===== src/rtl/tetris_pkg.sv =====
// Shared types for the tile mover: board size, coordinates, tile/command
// encodings, controller states and the command-to-delta helper.
package tetris;

   localparam int BOARD_W = 10;
   localparam int BOARD_H = 20;
   localparam int COORD_W = 5;

   typedef enum logic [2:0] {eNon, eI, eO, eT, eS, eZ, eJ, eL} tile_type_e;
   typedef enum logic [1:0] {eLeft, eRight, eRotate, eDown} move_cmd_e;

   typedef struct packed {
      logic [COORD_W-1:0] x_m;
      logic [COORD_W-1:0] y_m;
   } point_t;

   typedef struct packed {
      tile_type_e tile_m;
      logic [1:0] angle_m;
   } shape_info_t;

   // One bit wider than a coordinate so a step off either edge stays representable.
   typedef logic signed [COORD_W:0] coord_s_t;

   typedef struct packed {
      coord_s_t dx_m;
      coord_s_t dy_m;
   } delta_t;

   typedef enum logic [2:0] {IDLE, SPAWN, SHAPE_WAIT, READY, CHECK, REVERT} ctrl_state_e;

   function automatic delta_t cmd_delta(input move_cmd_e cmd);
      delta_t d;
      d = '0;
      case (cmd)
         eLeft:   d.dx_m = coord_s_t'(-1);
         eRight:  d.dx_m = coord_s_t'(1);
         eDown:   d.dy_m = coord_s_t'(1);
         default: d = '0;
      endcase
      return d;
   endfunction

endpackage


===== src/rtl/tile_bounds_check.sv =====
// Combinational legality test: does the bounding box, shifted by delta,
// still lie inside the board?
module tile_bounds_check
   import tetris::*;
(
   input  point_t min_pos_i,
   input  point_t max_pos_i,
   input  delta_t delta_i,
   output logic   legal_o
);

   coord_s_t min_x, max_x, min_y, max_y;

   always_comb begin
      min_x   = coord_s_t'({1'b0, min_pos_i.x_m}) + delta_i.dx_m;
      max_x   = coord_s_t'({1'b0, max_pos_i.x_m}) + delta_i.dx_m;
      min_y   = coord_s_t'({1'b0, min_pos_i.y_m}) + delta_i.dy_m;
      max_y   = coord_s_t'({1'b0, max_pos_i.y_m}) + delta_i.dy_m;
      legal_o = (min_x >= 0) && (max_x <= coord_s_t'(BOARD_W - 1)) &&
                (min_y >= 0) && (max_y <= coord_s_t'(BOARD_H - 1));
   end

endmodule


===== src/rtl/tile_move_controller.sv =====
// Tile movement controller: spawns tiles, applies user moves/rotations with
// bounds checking, reverts illegal rotations. Define TILE_GRAVITY_EN for auto-drop.
module tile_move_controller
   import tetris::*;
#(
   parameter int GRAVITY_PERIOD = 25000000,
   parameter int SPAWN_X        = 4,
   parameter int SPAWN_Y        = 0
) (
   input  logic       clk_i,
   input  logic       reset_i,
   input  logic       spawn_v_i,
   input  tile_type_e spawn_type_i,
   input  logic       cmd_v_i,
   input  move_cmd_e  cmd_i,
   output logic       cmd_ready_o,
   input  point_t     pos_i,
   input  point_t     min_pos_i,
   input  point_t     max_pos_i,
   output tile_type_e tile_type_o,
   output logic [1:0] tile_angle_o,
   output logic       tile_type_v_o,
   output point_t     new_pos_o,
   output logic       pos_v_o,
   output logic       landed_o
);

   ctrl_state_e state_q, state_d;
   shape_info_t shape_q, shape_d;
   logic [1:0]  prev_angle_q, prev_angle_d;
   move_cmd_e   cmd_q, cmd_d;
   delta_t      delta_q, delta_d;
   logic        spawn_pos_q, spawn_pos_d;
   logic        wait_last_q, wait_last_d;
   logic        ret_check_q, ret_check_d;
   logic        move_legal;
   logic        gravity_due;

   tile_bounds_check u_bounds (
      .min_pos_i (min_pos_i),
      .max_pos_i (max_pos_i),
      .delta_i   (delta_q),
      .legal_o   (move_legal)
   );

   assign tile_type_o = shape_q.tile_m;

   // NOTE: every variable gets a default first so no path leaves one unassigned (no latches).
   always_comb begin
      state_d       = state_q;
      shape_d       = shape_q;
      prev_angle_d  = prev_angle_q;
      cmd_d         = cmd_q;
      delta_d       = delta_q;
      spawn_pos_d   = 1'b0;
      wait_last_d   = wait_last_q;
      ret_check_d   = ret_check_q;
      cmd_ready_o   = 1'b0;
      tile_type_v_o = 1'b0;
      tile_angle_o  = shape_q.angle_m;
      pos_v_o       = 1'b0;
      new_pos_o     = '0;
      landed_o      = 1'b0;

      unique case (state_q)
         IDLE: begin
            cmd_ready_o = 1'b1;
            if (spawn_v_i) begin
               shape_d = '{tile_m: spawn_type_i, angle_m: 2'd0};
               state_d = SPAWN;
            end
         end
         SPAWN: begin
            if (!spawn_pos_q) begin
               tile_type_v_o = 1'b1;
               spawn_pos_d   = 1'b1;
            end else begin
               // The position write doubles as the first shape-settle cycle.
               pos_v_o        = 1'b1;
               new_pos_o.x_m  = COORD_W'(SPAWN_X);
               new_pos_o.y_m  = COORD_W'(SPAWN_Y);
               wait_last_d    = 1'b1;
               ret_check_d    = 1'b0;
               state_d        = SHAPE_WAIT;
            end
         end
         SHAPE_WAIT: begin
            wait_last_d = 1'b1;
            if (wait_last_q) state_d = ret_check_q ? CHECK : READY;
         end
         READY: begin
            cmd_ready_o = 1'b1;
            if (spawn_v_i) begin
               shape_d = '{tile_m: spawn_type_i, angle_m: 2'd0};
               state_d = SPAWN;
            end else if (gravity_due) begin
               cmd_d   = eDown;
               delta_d = cmd_delta(eDown);
               state_d = CHECK;
            end else if (cmd_v_i) begin
               cmd_d   = cmd_i;
               delta_d = cmd_delta(cmd_i);
               if (cmd_i == eRotate) begin
                  tile_type_v_o   = 1'b1;
                  tile_angle_o    = shape_q.angle_m + 2'd1;
                  shape_d.angle_m = shape_q.angle_m + 2'd1;
                  prev_angle_d    = shape_q.angle_m;
                  wait_last_d     = 1'b0;
                  ret_check_d     = 1'b1;
                  state_d         = SHAPE_WAIT;
               end else begin
                  state_d = CHECK;
               end
            end
         end
         CHECK: begin
            state_d = READY;
            if (cmd_q == eRotate) begin
               if (!move_legal) begin
                  shape_d.angle_m = prev_angle_q;
                  state_d         = REVERT;
               end
            end else if (move_legal) begin
               pos_v_o       = 1'b1;
               new_pos_o.x_m = pos_i.x_m + delta_q.dx_m[COORD_W-1:0];
               new_pos_o.y_m = pos_i.y_m + delta_q.dy_m[COORD_W-1:0];
            end else if (cmd_q == eDown) begin
               landed_o = 1'b1;
               state_d  = IDLE;
            end
         end
         REVERT: begin
            tile_type_v_o = 1'b1;
            wait_last_d   = 1'b0;
            ret_check_d   = 1'b0;
            state_d       = SHAPE_WAIT;
         end
         default: state_d = IDLE;
      endcase

      // A cycle with reset asserted must not leak any strobe or acceptance.
      if (reset_i) begin
         cmd_ready_o   = 1'b0;
         tile_type_v_o = 1'b0;
         tile_angle_o  = shape_q.angle_m;
         pos_v_o       = 1'b0;
         new_pos_o     = '0;
         landed_o      = 1'b0;
      end
   end

   // NOTE: sequential state uses non-blocking assignments so all flops update together.
   always_ff @(posedge clk_i) begin
      if (reset_i) begin
         state_q      <= IDLE;
         shape_q      <= '{tile_m: eNon, angle_m: 2'd0};
         prev_angle_q <= 2'd0;
         cmd_q        <= eLeft;
         delta_q      <= '0;
         spawn_pos_q  <= 1'b0;
         wait_last_q  <= 1'b0;
         ret_check_q  <= 1'b0;
      end else begin
         state_q      <= state_d;
         shape_q      <= shape_d;
         prev_angle_q <= prev_angle_d;
         cmd_q        <= cmd_d;
         delta_q      <= delta_d;
         spawn_pos_q  <= spawn_pos_d;
         wait_last_q  <= wait_last_d;
         ret_check_q  <= ret_check_d;
      end
   end

`ifdef TILE_GRAVITY_EN
   localparam int GRAV_W = (GRAVITY_PERIOD > 1) ? $clog2(GRAVITY_PERIOD) : 1;

   logic [GRAV_W-1:0] grav_cnt_q, grav_cnt_d;
   logic              grav_pend_q, grav_pend_d;
   logic              grav_wrap, grav_take;

   always_comb begin
      grav_cnt_d  = grav_cnt_q;
      grav_pend_d = grav_pend_q;
      grav_wrap   = 1'b0;
      grav_take   = (state_q == READY) && !spawn_v_i && grav_pend_q;
      if (state_q == IDLE) begin
         grav_cnt_d  = '0;
         grav_pend_d = 1'b0;
      end else begin
         if (grav_cnt_q == GRAV_W'(GRAVITY_PERIOD - 1)) begin
            grav_cnt_d = '0;
            grav_wrap  = 1'b1;
         end else begin
            grav_cnt_d = grav_cnt_q + GRAV_W'(1);
         end
         grav_pend_d = (grav_pend_q && !grav_take) || grav_wrap;
      end
   end

   always_ff @(posedge clk_i) begin
      if (reset_i) begin
         grav_cnt_q  <= '0;
         grav_pend_q <= 1'b0;
      end else begin
         grav_cnt_q  <= grav_cnt_d;
         grav_pend_q <= grav_pend_d;
      end
   end

   assign gravity_due = grav_pend_q;
`else
   logic unused_gravity_period;
   assign unused_gravity_period = (GRAVITY_PERIOD > 0);
   assign gravity_due           = 1'b0;
`endif

endmodule


===== config.mk =====
export PLATFORM = asap7
export DESIGN_NAME = tile_move_controller
export DESIGN_NICKNAME = d
export VERILOG_FILES = /design/src/rtl/tetris_pkg.sv /design/src/rtl/tile_bounds_check.sv /design/src/rtl/tile_move_controller.sv
export SDC_FILE = /design/constraint.sdc
export NUM_CORES = 1
export LEC_CHECK = 0
export BUFFER_PORTS_ARGS = -buffer_cell BUFx2_ASAP7_75t_R
export CAP_MARGIN = 20
export CORE_UTILIZATION = 45
export CORNER = TC
export CTS_CLUSTER_DIAMETER = 20
export DETAILED_ROUTE_END_ITERATION = 10
export PLACE_DENSITY_LB_ADDON = 0.3
export SYNTH_ARGS = -nofsm -noshare
export SYNTH_HDL_FRONTEND = slang
export SYNTH_SLANG_ARGS = --single-unit
export TNS_END_PERCENT = 30

===== constraint.sdc =====
# times in ps, capacitances in fF
create_clock -name clk_i -period 350 [get_ports clk_i]
set_input_delay 35 -clock clk_i [delete_from_list [all_inputs] [get_ports clk_i]]
set_output_delay 35 -clock clk_i [all_outputs]
set_load 5 [all_outputs]

===== asap7_excerpts/config.mk =====
# Excerpt of asap7/config.mk
# A value set with ?= is a default, which the design's own settings replace.
export DONT_USE_CELLS          = *x1p*_ASAP7* *xp*_ASAP7*
export DONT_USE_CELLS          += SDF* ICG*
export MIN_ROUTING_LAYER       ?= M2
export MIN_CLK_ROUTING_LAYER   ?= M4
export MAX_ROUTING_LAYER       ?= M7

===== asap7_excerpts/tech.lef =====
# Excerpt of asap7/lef/asap7_tech_1x_201209.lef
LAYER M2
  TYPE ROUTING ;
  DIRECTION HORIZONTAL ;
  WIDTH 0.018 ;
  PITCH 0.045 0.036 ;
END M2
LAYER M3
  TYPE ROUTING ;
  DIRECTION VERTICAL ;
  PITCH 0.036 ;
  WIDTH 0.018 ;
END M3
LAYER M4
  TYPE ROUTING ;
  DIRECTION HORIZONTAL ;
  PITCH 0.048 ;
  WIDTH 0.024 ;
END M4
LAYER M5
  TYPE ROUTING ;
  DIRECTION VERTICAL ;
  PITCH 0.048 ;
  WIDTH 0.024 ;
END M5
LAYER M6
  TYPE ROUTING ;
  DIRECTION HORIZONTAL ;
  PITCH 0.064 ;
  WIDTH 0.032 ;
END M6
LAYER M7
  TYPE ROUTING ;
  DIRECTION VERTICAL ;
  PITCH 0.064 ;
  WIDTH 0.032 ;
  TYPE ROUTING ;
  DIRECTION VERTICAL ;
END M7
# Excerpt of asap7/lef/asap7sc7p5t_28_R_1x_220121a.lef
SITE asap7sc7p5t
  CLASS CORE ;
  SIZE 0.054 BY 0.270 ;
END asap7sc7p5t

===== asap7_excerpts/setRC.tcl =====
# Excerpt of asap7/setRC.tcl
# Resistance in kohm and capacitance in fF, per um of wire. Final timing uses extracted values instead.
set_layer_rc -layer M2 -resistance 4.62311E-02 -capacitance 1.84542E-01
set_layer_rc -layer M3 -resistance 3.63251E-02 -capacitance 1.53955E-01
set_layer_rc -layer M4 -resistance 2.03083E-02 -capacitance 1.89434E-01
set_layer_rc -layer M5 -resistance 1.93005E-02 -capacitance 1.71593E-01
set_layer_rc -layer M6 -resistance 1.18619E-02 -capacitance 1.76146E-01
set_layer_rc -layer M7 -resistance 1.25311E-02 -capacitance 1.47030E-01
set_wire_rc -signal -resistance 3.23151E-02 -capacitance 1.73323E-01
set_wire_rc -clock -resistance 5.13971E-02 -capacitance 1.44549E-01

===== asap7_excerpts/cells.lib =====
/* Excerpt of the cell library that the flow read, with its values unchanged. Cells: for some kinds
   of gate, the type with the most instances after synthesis. It also covers part of the worst setup
   path after layout. Delay tables are given for some arcs of that path. Of an arc's conditions,
   only those that set its delay on the path are kept. Units and nominal conditions, the same in
   each file, are given once. Other cells, attributes and tables are omitted. */
/* asap7/lib/NLDM/asap7sc7p5t_AO_RVT_TT_nldm_211120.lib.gz */
library (asap7sc7p5t_AO_RVT_TT_nldm_211120) {
  delay_model : table_lookup;
  capacitive_load_unit (1,ff);
  leakage_power_unit : "1pW";
  time_unit : "1ps";
  voltage_unit : "1V";
  input_threshold_pct_fall : 50;
  input_threshold_pct_rise : 50;
  nom_temperature : 25;
  nom_voltage : 0.7;
  output_threshold_pct_fall : 50;
  output_threshold_pct_rise : 50;
  slew_lower_threshold_pct_fall : 10;
  slew_lower_threshold_pct_rise : 10;
  slew_upper_threshold_pct_fall : 90;
  slew_upper_threshold_pct_rise : 90;
  operating_conditions (PVT_0P7V_25C) {
    process : 1;
    temperature : 25;
    voltage : 0.7;
  }
  lu_table_template (delay_template_7x7_x1) {
    variable_1 : input_net_transition;
    variable_2 : total_output_net_capacitance;
  }
  cell (AO21x1_ASAP7_75t_R) {
    area : 0.08748;
    leakage_power () {
      value : 121.333;
    }
    pin (Y) {
      direction : output;
      function : "(A1 * A2) + (B)";
      max_capacitance : 46.08;
    }
    pin (A1) {
      direction : input;
      capacitance : 0.556025;
      rise_capacitance : 0.556025;
      fall_capacitance : 0.547479;
    }
    pin (A2) {
      direction : input;
      capacitance : 0.57002;
      rise_capacitance : 0.57002;
      fall_capacitance : 0.56961;
    }
    pin (B) {
      direction : input;
      capacitance : 0.570737;
      rise_capacitance : 0.56451;
      fall_capacitance : 0.570737;
    }
  }
  cell (AOI221x1_ASAP7_75t_R) {
    area : 0.20412;
    pin (Y) {
      direction : output;
      function : "(!A1 * !B1 * !C) + (!A1 * !B2 * !C) + (!A2 * !B1 * !C) + (!A2 * !B2 * !C)";
      max_capacitance : 46.08;
      timing () {
        related_pin : "C";
        timing_sense : negative_unate;
        timing_type : combinational;
        when : "(A1 * !A2 * B1 * !B2)";
        cell_fall (delay_template_7x7_x1) {
          index_1 ("5, 10, 20, 40, 80, 160, 320");
          index_2 ("0.72, 1.44, 2.88, 5.76, 11.52, 23.04, 46.08");
          values ( \
            "10.0843, 13.8616, 21.1885, 35.474, 63.5277, 119.494, 231.369", \
            "11.7023, 15.6095, 22.888, 37.2235, 65.2128, 121.203, 233.099", \
            "15.0035, 18.9365, 26.2954, 40.6007, 68.7772, 124.693, 236.468", \
            "19.8569, 25.0892, 33.3513, 47.5374, 75.7644, 131.77, 243.426", \
            "26.7446, 33.8096, 44.9848, 62.0081, 90.3277, 146.04, 256.929", \
            "36.8691, 45.8891, 60.9719, 83.9675, 118.439, 175.481, 286.707", \
            "51.3041, 63.4693, 83.0374, 114.255, 161.469, 231.773, 344.936" \
          );
        }
      }
    }
    pin (A1) {
      direction : input;
      capacitance : 0.882277;
      rise_capacitance : 0.86557;
      fall_capacitance : 0.882277;
    }
    pin (A2) {
      direction : input;
      capacitance : 0.835462;
      rise_capacitance : 0.826787;
      fall_capacitance : 0.835462;
    }
    pin (B1) {
      direction : input;
      capacitance : 0.88196;
      rise_capacitance : 0.869518;
      fall_capacitance : 0.88196;
    }
    pin (B2) {
      direction : input;
      capacitance : 0.841105;
      rise_capacitance : 0.8349;
      fall_capacitance : 0.841105;
    }
    pin (C) {
      direction : input;
      capacitance : 0.869254;
      rise_capacitance : 0.869254;
      fall_capacitance : 0.868518;
    }
  }
}
/* asap7/lib/NLDM/asap7sc7p5t_INVBUF_RVT_TT_nldm_220122.lib.gz */
library (asap7sc7p5t_INVBUF_RVT_TT_nldm_211120) {
  lu_table_template (delay_template_7x7_x1) {
    variable_1 : input_net_transition;
    variable_2 : total_output_net_capacitance;
  }
  cell (BUFx3_ASAP7_75t_R) {
    area : 0.08748;
    pin (Y) {
      direction : output;
      function : "A";
      max_capacitance : 92.16;
      timing () {
        related_pin : "A";
        timing_sense : positive_unate;
        timing_type : combinational;
        cell_rise (delay_template_7x7_x1) {
          index_1 ("5, 10, 20, 40, 80, 160, 320");
          index_2 ("1.44, 2.88, 5.76, 11.52, 23.04, 46.08, 92.16");
          values ( \
            "15.3359, 17.743, 21.9643, 29.8402, 45.2127, 75.7325, 136.685", \
            "17.108, 19.5031, 23.7218, 31.6066, 46.9681, 77.5072, 138.462", \
            "20.3993, 22.7706, 26.961, 34.7612, 50.1283, 80.6707, 141.619", \
            "25.6271, 28.069, 32.3295, 40.228, 55.5787, 85.9752, 146.954", \
            "32.6833, 35.2581, 39.5581, 47.4627, 62.842, 93.3083, 154.336", \
            "41.9449, 44.8229, 49.3642, 57.2867, 72.6131, 103.187, 164.469", \
            "53.6869, 56.99, 62.0785, 70.2437, 85.4655, 115.86, 176.886" \
          );
        }
      }
    }
    pin (A) {
      direction : input;
      capacitance : 0.62959;
      rise_capacitance : 0.62959;
      fall_capacitance : 0.629566;
    }
  }
  cell (INVx1_ASAP7_75t_R) {
    area : 0.04374;
    leakage_power () {
      value : 51.1588;
    }
    pin (Y) {
      direction : output;
      function : "!A";
      max_capacitance : 46.08;
    }
    pin (A) {
      direction : input;
      capacitance : 0.619928;
      rise_capacitance : 0.619928;
      fall_capacitance : 0.619647;
    }
  }
  cell (INVx2_ASAP7_75t_R) {
    area : 0.05832;
    pin (Y) {
      direction : output;
      function : "!A";
      max_capacitance : 92.16;
      timing () {
        related_pin : "A";
        timing_sense : negative_unate;
        timing_type : combinational;
        cell_rise (delay_template_7x7_x1) {
          index_1 ("5, 10, 20, 40, 80, 160, 320");
          index_2 ("1.44, 2.88, 5.76, 11.52, 23.04, 46.08, 92.16");
          values ( \
            "6.49347, 9.41474, 15.2047, 26.5584, 49.3146, 94.8683, 185.85", \
            "8.27935, 11.1874, 16.9408, 28.3718, 51.0889, 96.5722, 187.521", \
            "11.0707, 14.8192, 20.7805, 32.1129, 54.7735, 100.292, 191.147", \
            "14.8689, 20.0835, 27.8112, 39.6002, 62.1793, 107.58, 198.812", \
            "20.0249, 27.2426, 38.1003, 53.869, 77.4781, 122.866, 213.88", \
            "27.0267, 36.9854, 52.263, 74.0819, 105.708, 153.744, 243.782", \
            "36.7686, 50.5268, 71.2707, 101.886, 145.512, 209.626, 305.512" \
          );
        }
      }
    }
    pin (A) {
      direction : input;
      capacitance : 1.19281;
      rise_capacitance : 1.19281;
      fall_capacitance : 1.19161;
    }
  }
}
/* asap7/lib/NLDM/asap7sc7p5t_SEQ_RVT_TT_nldm_220123.lib */
library (asap7sc7p5t_SEQ_RVT_TT_nldm_220123) {
  cell (DFFHQNx1_ASAP7_75t_R) {
    area : 0.2916;
    leakage_power () {
      value : 229.737;
    }
    pin (QN) {
      direction : output;
      function : "IQN";
      max_capacitance : 46.08;
    }
    pin (CLK) {
      direction : input;
      capacitance : 0.474736;
      rise_capacitance : 0.474467;
      fall_capacitance : 0.474736;
    }
    pin (D) {
      direction : input;
      capacitance : 0.558822;
      rise_capacitance : 0.558822;
      fall_capacitance : 0.555706;
    }
    ff (IQN,IQNN) {
      clocked_on : "CLK";
      next_state : "!D";
    }
  }
}
/* asap7/lib/NLDM/asap7sc7p5t_SIMPLE_RVT_TT_nldm_211120.lib.gz */
library (asap7sc7p5t_SIMPLE_RVT_TT_nldm_211120) {
  cell (AND2x2_ASAP7_75t_R) {
    area : 0.08748;
    leakage_power () {
      value : 149.786;
    }
    pin (Y) {
      direction : output;
      function : "(A * B)";
      max_capacitance : 92.16;
    }
    pin (A) {
      direction : input;
      capacitance : 0.483326;
      rise_capacitance : 0.483326;
      fall_capacitance : 0.470103;
    }
    pin (B) {
      direction : input;
      capacitance : 0.526322;
      rise_capacitance : 0.526025;
      fall_capacitance : 0.526322;
    }
  }
  cell (NAND2x1_ASAP7_75t_R) {
    area : 0.08748;
    leakage_power () {
      value : 91.2355;
    }
    pin (Y) {
      direction : output;
      function : "(!A) + (!B)";
      max_capacitance : 46.08;
    }
    pin (A) {
      direction : input;
      capacitance : 0.990183;
      rise_capacitance : 0.990183;
      fall_capacitance : 0.953971;
    }
    pin (B) {
      direction : input;
      capacitance : 0.990331;
      rise_capacitance : 0.988843;
      fall_capacitance : 0.990331;
    }
  }
}

The excerpt's cells in the synthesized netlist

Cells by type:

| library cell                  | number | area of all instances (µm²) |
|---|---|---|
| INVx1                         | 23     | 1.006 |
| AND2x2                        | 19     | 1.662 |
| DFFHQNx1                      | 18     | 5.249 |
| NAND2x1                       | 16     | 1.400 |
| AO21x1                        | 15     | 1.312 |
| AOI221x1                      | 1      | 0.204 |
| types not in the excerpt (23) | 120    | 13.239 |
| all cells                     | 212    | 24.072 |

Cell delays on the worst setup path of the routed design

Loads are pin plus wire capacitance. Wire resistance can move a delay away from a plain table lookup.

Path kind: register to output
Clock arrival at the launching flip-flop: 44.2 ps

Arc by arc:

| library cell | arc       | transitions  | wire delay to the input (ps) | slew at the input (ps) | load (fF) | cell delay (ps) |
|---|---|---|---|---|---|---|
| DFFHQNx1     | CLK to QN | rise to fall | 0.0                          | 28.8                   | 2.24      | 62.7 |
| INVx2        | A to Y    | fall to rise | 0.1                          | 31.1                   | 6.09      | 25.1 |
| AND4x1       | A to Y    | rise to rise | 0.4                          | 33.3                   | 0.60      | 32.9 |
| AO221x1      | B2 to Y   | rise to rise | 0.1                          | 13.7                   | 0.95      | 26.0 |
| AOI221x1     | C to Y    | rise to fall | 0.1                          | 15.3                   | 2.28      | 21.5 |
| BUFx3        | A to Y    | fall to fall | 0.3                          | 41.4                   | 1.28      | 28.3 |
| OR5x1        | E to Y    | fall to fall | 0.1                          | 8.8                    | 0.92      | 47.5 |
| INVx1        | A to Y    | fall to rise | 0.1                          | 17.5                   | 0.64      | 10.5 |
| BUFx3        | A to Y    | rise to rise | 0.0                          | 11.1                   | 5.33      | 23.0 |

Arrival: 323.5 ps
Required time: 315.0 ps
Slack: -8.5 ps

==> summary by stage <==
Route
The total M3 wirelength after detailed routing is 227 um. Dividing the detail-routed via count by the number of cells gives 6.44. The routed wire length is 525 um. The remaining routing DRC violations is 0. After detailed routing, the wire length on M2 is 201 um. The via count is 2,087. The number of nets still failing antenna checks after routing is 0.

The first-pass detailed-route iteration total is 3. After detailed routing, the average wire length per cell comes to 1.62 um. The starting DRC count in detailed routing is 59.

The M4 wire length is 58 um.

Yosys
The number of distinct library cells after synthesis is 29. The post-synthesis share of cell area spent on full adders, half adders and majority gates is 0%. Synthesis inferred 18 register bits. In this run the cell area of the synthesized design comes to 24.1 um^2.

Summing the areas of all compound-gate instances in the mapped netlist gives 27.3% of the synthesized area. The combinational family with the most area after synthesis is simple AND/OR/NAND/NOR gates. The synthesis warning total is 1. The cell count after synthesis is 212. Summed over all instances, the cell type with the most area after synthesis is DFFHQNx1. The area share of the largest cell type after synthesis is 21.8%. By area the synthesized netlist is led by DFFHQNx1 22%, AND2x2 6.9%, OA211x2 6.3%. The post-synthesis share of cell area spent on xor and xnor gates is 8.00%. The share of synthesized cell area in and, or, nand and nor gates is 34.5%. Counting every net in the synthesized netlist gives 251. The part of the Yosys area used for sequential elements is 21.8%.

The average cell area after synthesis is 0.114 um^2.

Cells and area
Cells with a size suffix above 1 make up 52.9% of the layout. The signed area change from the synthesized netlist to the final layout is 27.1%. In the layout the commonest cells are 52 x BUFx2, 19 x INVx1, 19 x AND2x2. The filler cell count is 298. The number of inserted diodes is 0. Cells fill 60.2% of the core in the end. The final net count is 313. The most common library cell in the layout ignoring fill and taps is BUFx2.

Worst setup path
The worst setup path is captured at a primary output. The category of cells accounting for the largest share of critical-path delay is buffers and inverters. On the critical path, the stage with the largest delay is an instance of DFFHQNx1. The highest net fanout along the worst path is 8.

The startpoint of the worst-slack reg-to-reg timing path is delta_q[6]. The number of buffers and inverters on the critical path is 4. The timing startpoint of the critical path is delta_q[6]. The worst setup path is launched from a flip-flop.

Data on the critical path arrives at its endpoint at 324 ps. The cell that appears most often on the critical path is BUFx3. Traced cell by cell, the critical path runs through INVx2 -> AND4x1 -> AO221x1 -> AOI221x1 -> BUFx3 -> OR5x1 -> INVx1 -> BUFx3. The required time at the endpoint of the critical path is 315 ps. The critical path's largest stage delay is 63 ps. By startpoint and endpoint, the worst setup path is classified as reg -> out.

Timing
The number of hold-slack violations in the final timing report was 0. The pin slew with the least headroom to its limit is 62.5 ps. In this run the tightest slew margin relative to its limit is 80.5%. The final critical path takes up 102% of the cycle. Timing would allow up to 2.79 GHz. The clock arrives with 3.82 ps of skew. Setup violations remaining at the end of the flow were counted as 2. Setup repair after global routing could not meet its margin everywhere. The smallest clock period supported by the final layout is computed as 359 ps. The smallest setup slack after layout is -8.54 ps. Adding up every negative setup slack in the final design gives -11.4 ps. The number of max-slew violations in the final report is 0.

Floorplanning
The die covers 86.7 um^2. The height of the die is 9.31 um. The overall die width is 9.31 um. Once the floorplan was initialized, standard cells occupied 47.4% of the core. The core region area is 50.8 um^2. For this design the top-level I/O count stands at 58.

The initialized floorplan defines 26 standard-cell rows.

Placed design
At the end of routability-driven placement, the weighted congestion stood at 0.495. The wire-length estimate of the detail-placed layout is 419 um. Buffers placed on the I/O ports in this run total 57.

Job
The max-capacitance violation count is 0.

Worst hold path
The class of the tightest hold or removal check is in -> reg. The hold path startpoint is reset_i.

Power and ir drop
Across the VDD grid, the largest voltage drop is 0.00180 V. Summed over all cells, the static leakage comes to 29.2 nW. Dividing total power by cell area gives a power density of 6770 nW/um^2.

GRT
The via count of the first global-routing pass came to 1,981. The global router's overall resource usage is 7.63%. Entering global routing, the biggest net connects 18 pins. After global routing the overflow that remains totals 0. The first global-routing pass estimated 864 um of wire.

CTS
The level count of the clock H-tree is 1. The clock tree root buffer cell is BUFx2. For the worst-skew pair, the clock arrives at the later sink with an insertion delay of 45 ps. The total number of clock tree sinks is 18. The clock transition at the registers of the reported paths is 29 ps. TritonCTS built the clock tree.

In this run, CTS created clock tree buffers numbering 3. The maximum clock path buffer count is 2.

Run status
The final reports fail on setup timing. The run finished, with violations left.
==> worst reg2reg max path: cells and delay by family (launching register included) <==
family                 cells  stage delay, ps
buffers and inverters      3              76
and+or+nand+nor            2              63
AOI/OAI and AO/OA          3              79
DFF                        1              63
==> stage by stage <==
step | setup slack (ps) | power, mW | hold WS (ps) | instances | instance area [um^2]
final | -8.54 | 0.207 | 16.8 | 324 | 30.6
after global routing | -23.0 | 0.215 | 14.9 | 324 | 30.6
after CTS | -12.5 | 0.207 | 16.3 | 324 | 30.3
after detailed placement | 20.7 | 0.180 | 71.1 | 318 | 29.5
after global placement | 26.0 | 0.180 | 70.0 | 318 | 29.5
after floorplan | 27.1 | 0.160 | 54.4 | 212 | 24.1
==> metal layers <==
metal / vias to the layer above / GRT usage [%] / share of wire, %
M7: - / 0 / 0
M6: 0 / 0 / 0
M5: 0 / 3.43 / 7.0
M4: 35 / 2.86 / 11
M3: 133 / 14.1 / 43
M2: 1055 / 17.0 / 38
M1: 864 / - / -
==> worst paths after layout <==
check	slack (ps)	cells after the start	to
min	17	2	ret_check_q
max reg2reg	69	8	state_q[0]
min reg2reg	71	1	spawn_pos_q
max	-9	8	landed_o
==> sequential cells by signal, summed over array words and instances (netlist names) <==
name / cells
ret_check_q: 1
delta_q: 3
wait_last_q: 1
shape_q: 2
state_q: 3
tile_type_o: 3
prev_angle_q: 2
cmd_q: 2
spawn_pos_q: 1
==> report_power, final <==
group          switching (mW)  total [mW]  internal, mW
logic                  0.0474      0.0984        0.0510
registers             0.00940      0.0818        0.0724
clock network          0.0180      0.0270       0.00896
==> timing repair <==
item                                    4_1_cts  5_1_grt
resized for setup                            16        8
pin swaps                                     6        2
hold buffers                                  0        0
endpoints found under the setup margin       13       14
gates cloned                                  1        0
setup buffers                                 2        0
==> synthesized netlist by cell type <==
cell,count
AO31x2,1
AO21x1,15
NAND2x1,16
DFFHQNx1,18
AND5x1,1
AOI211x1,2
OAI22x1,1
OR2x2,6
XOR2x2,3
AND3x1,10
OR4x1,3
INVx1,23
OR3x1,9
AO221x1,3
OR5x1,1
AND2x2,19
AOI221x1,1
NOR2x1,11
AO32x1,2
AND4x1,9
AOI21x1,3
NOR3x1,2
BUFx6f,2
BUFx2,10
XNOR2x2,9
NAND3x1,2
OA21x2,14
OA211x2,13
OAI21x1,3
==> final cells by class <==
| class | count | area, um^2 | area share, % |
|---|---|---|---|
| multi-input combinational | 160 | 17.1 | 55.8 |
| clock buffer | 3 | 0.219 | 0.715 |
| inverter | 23 | 1.06 | 3.48 |
| timing repair buffer | 68 | 5.47 | 17.9 |
| sequential | 18 | 5.26 | 17.2 |
| tap | 52 | 1.52 | 4.95 |
==> kinds of logic after synthesis <==
family                    count (synthesis)
buffers and inverters                    35
and+or+nand+nor                          89
DFF                                      18
AOI/OAI and AO/OA                        58
xor gates and xnor gates                 12
(Power assumes the default switching activity.)
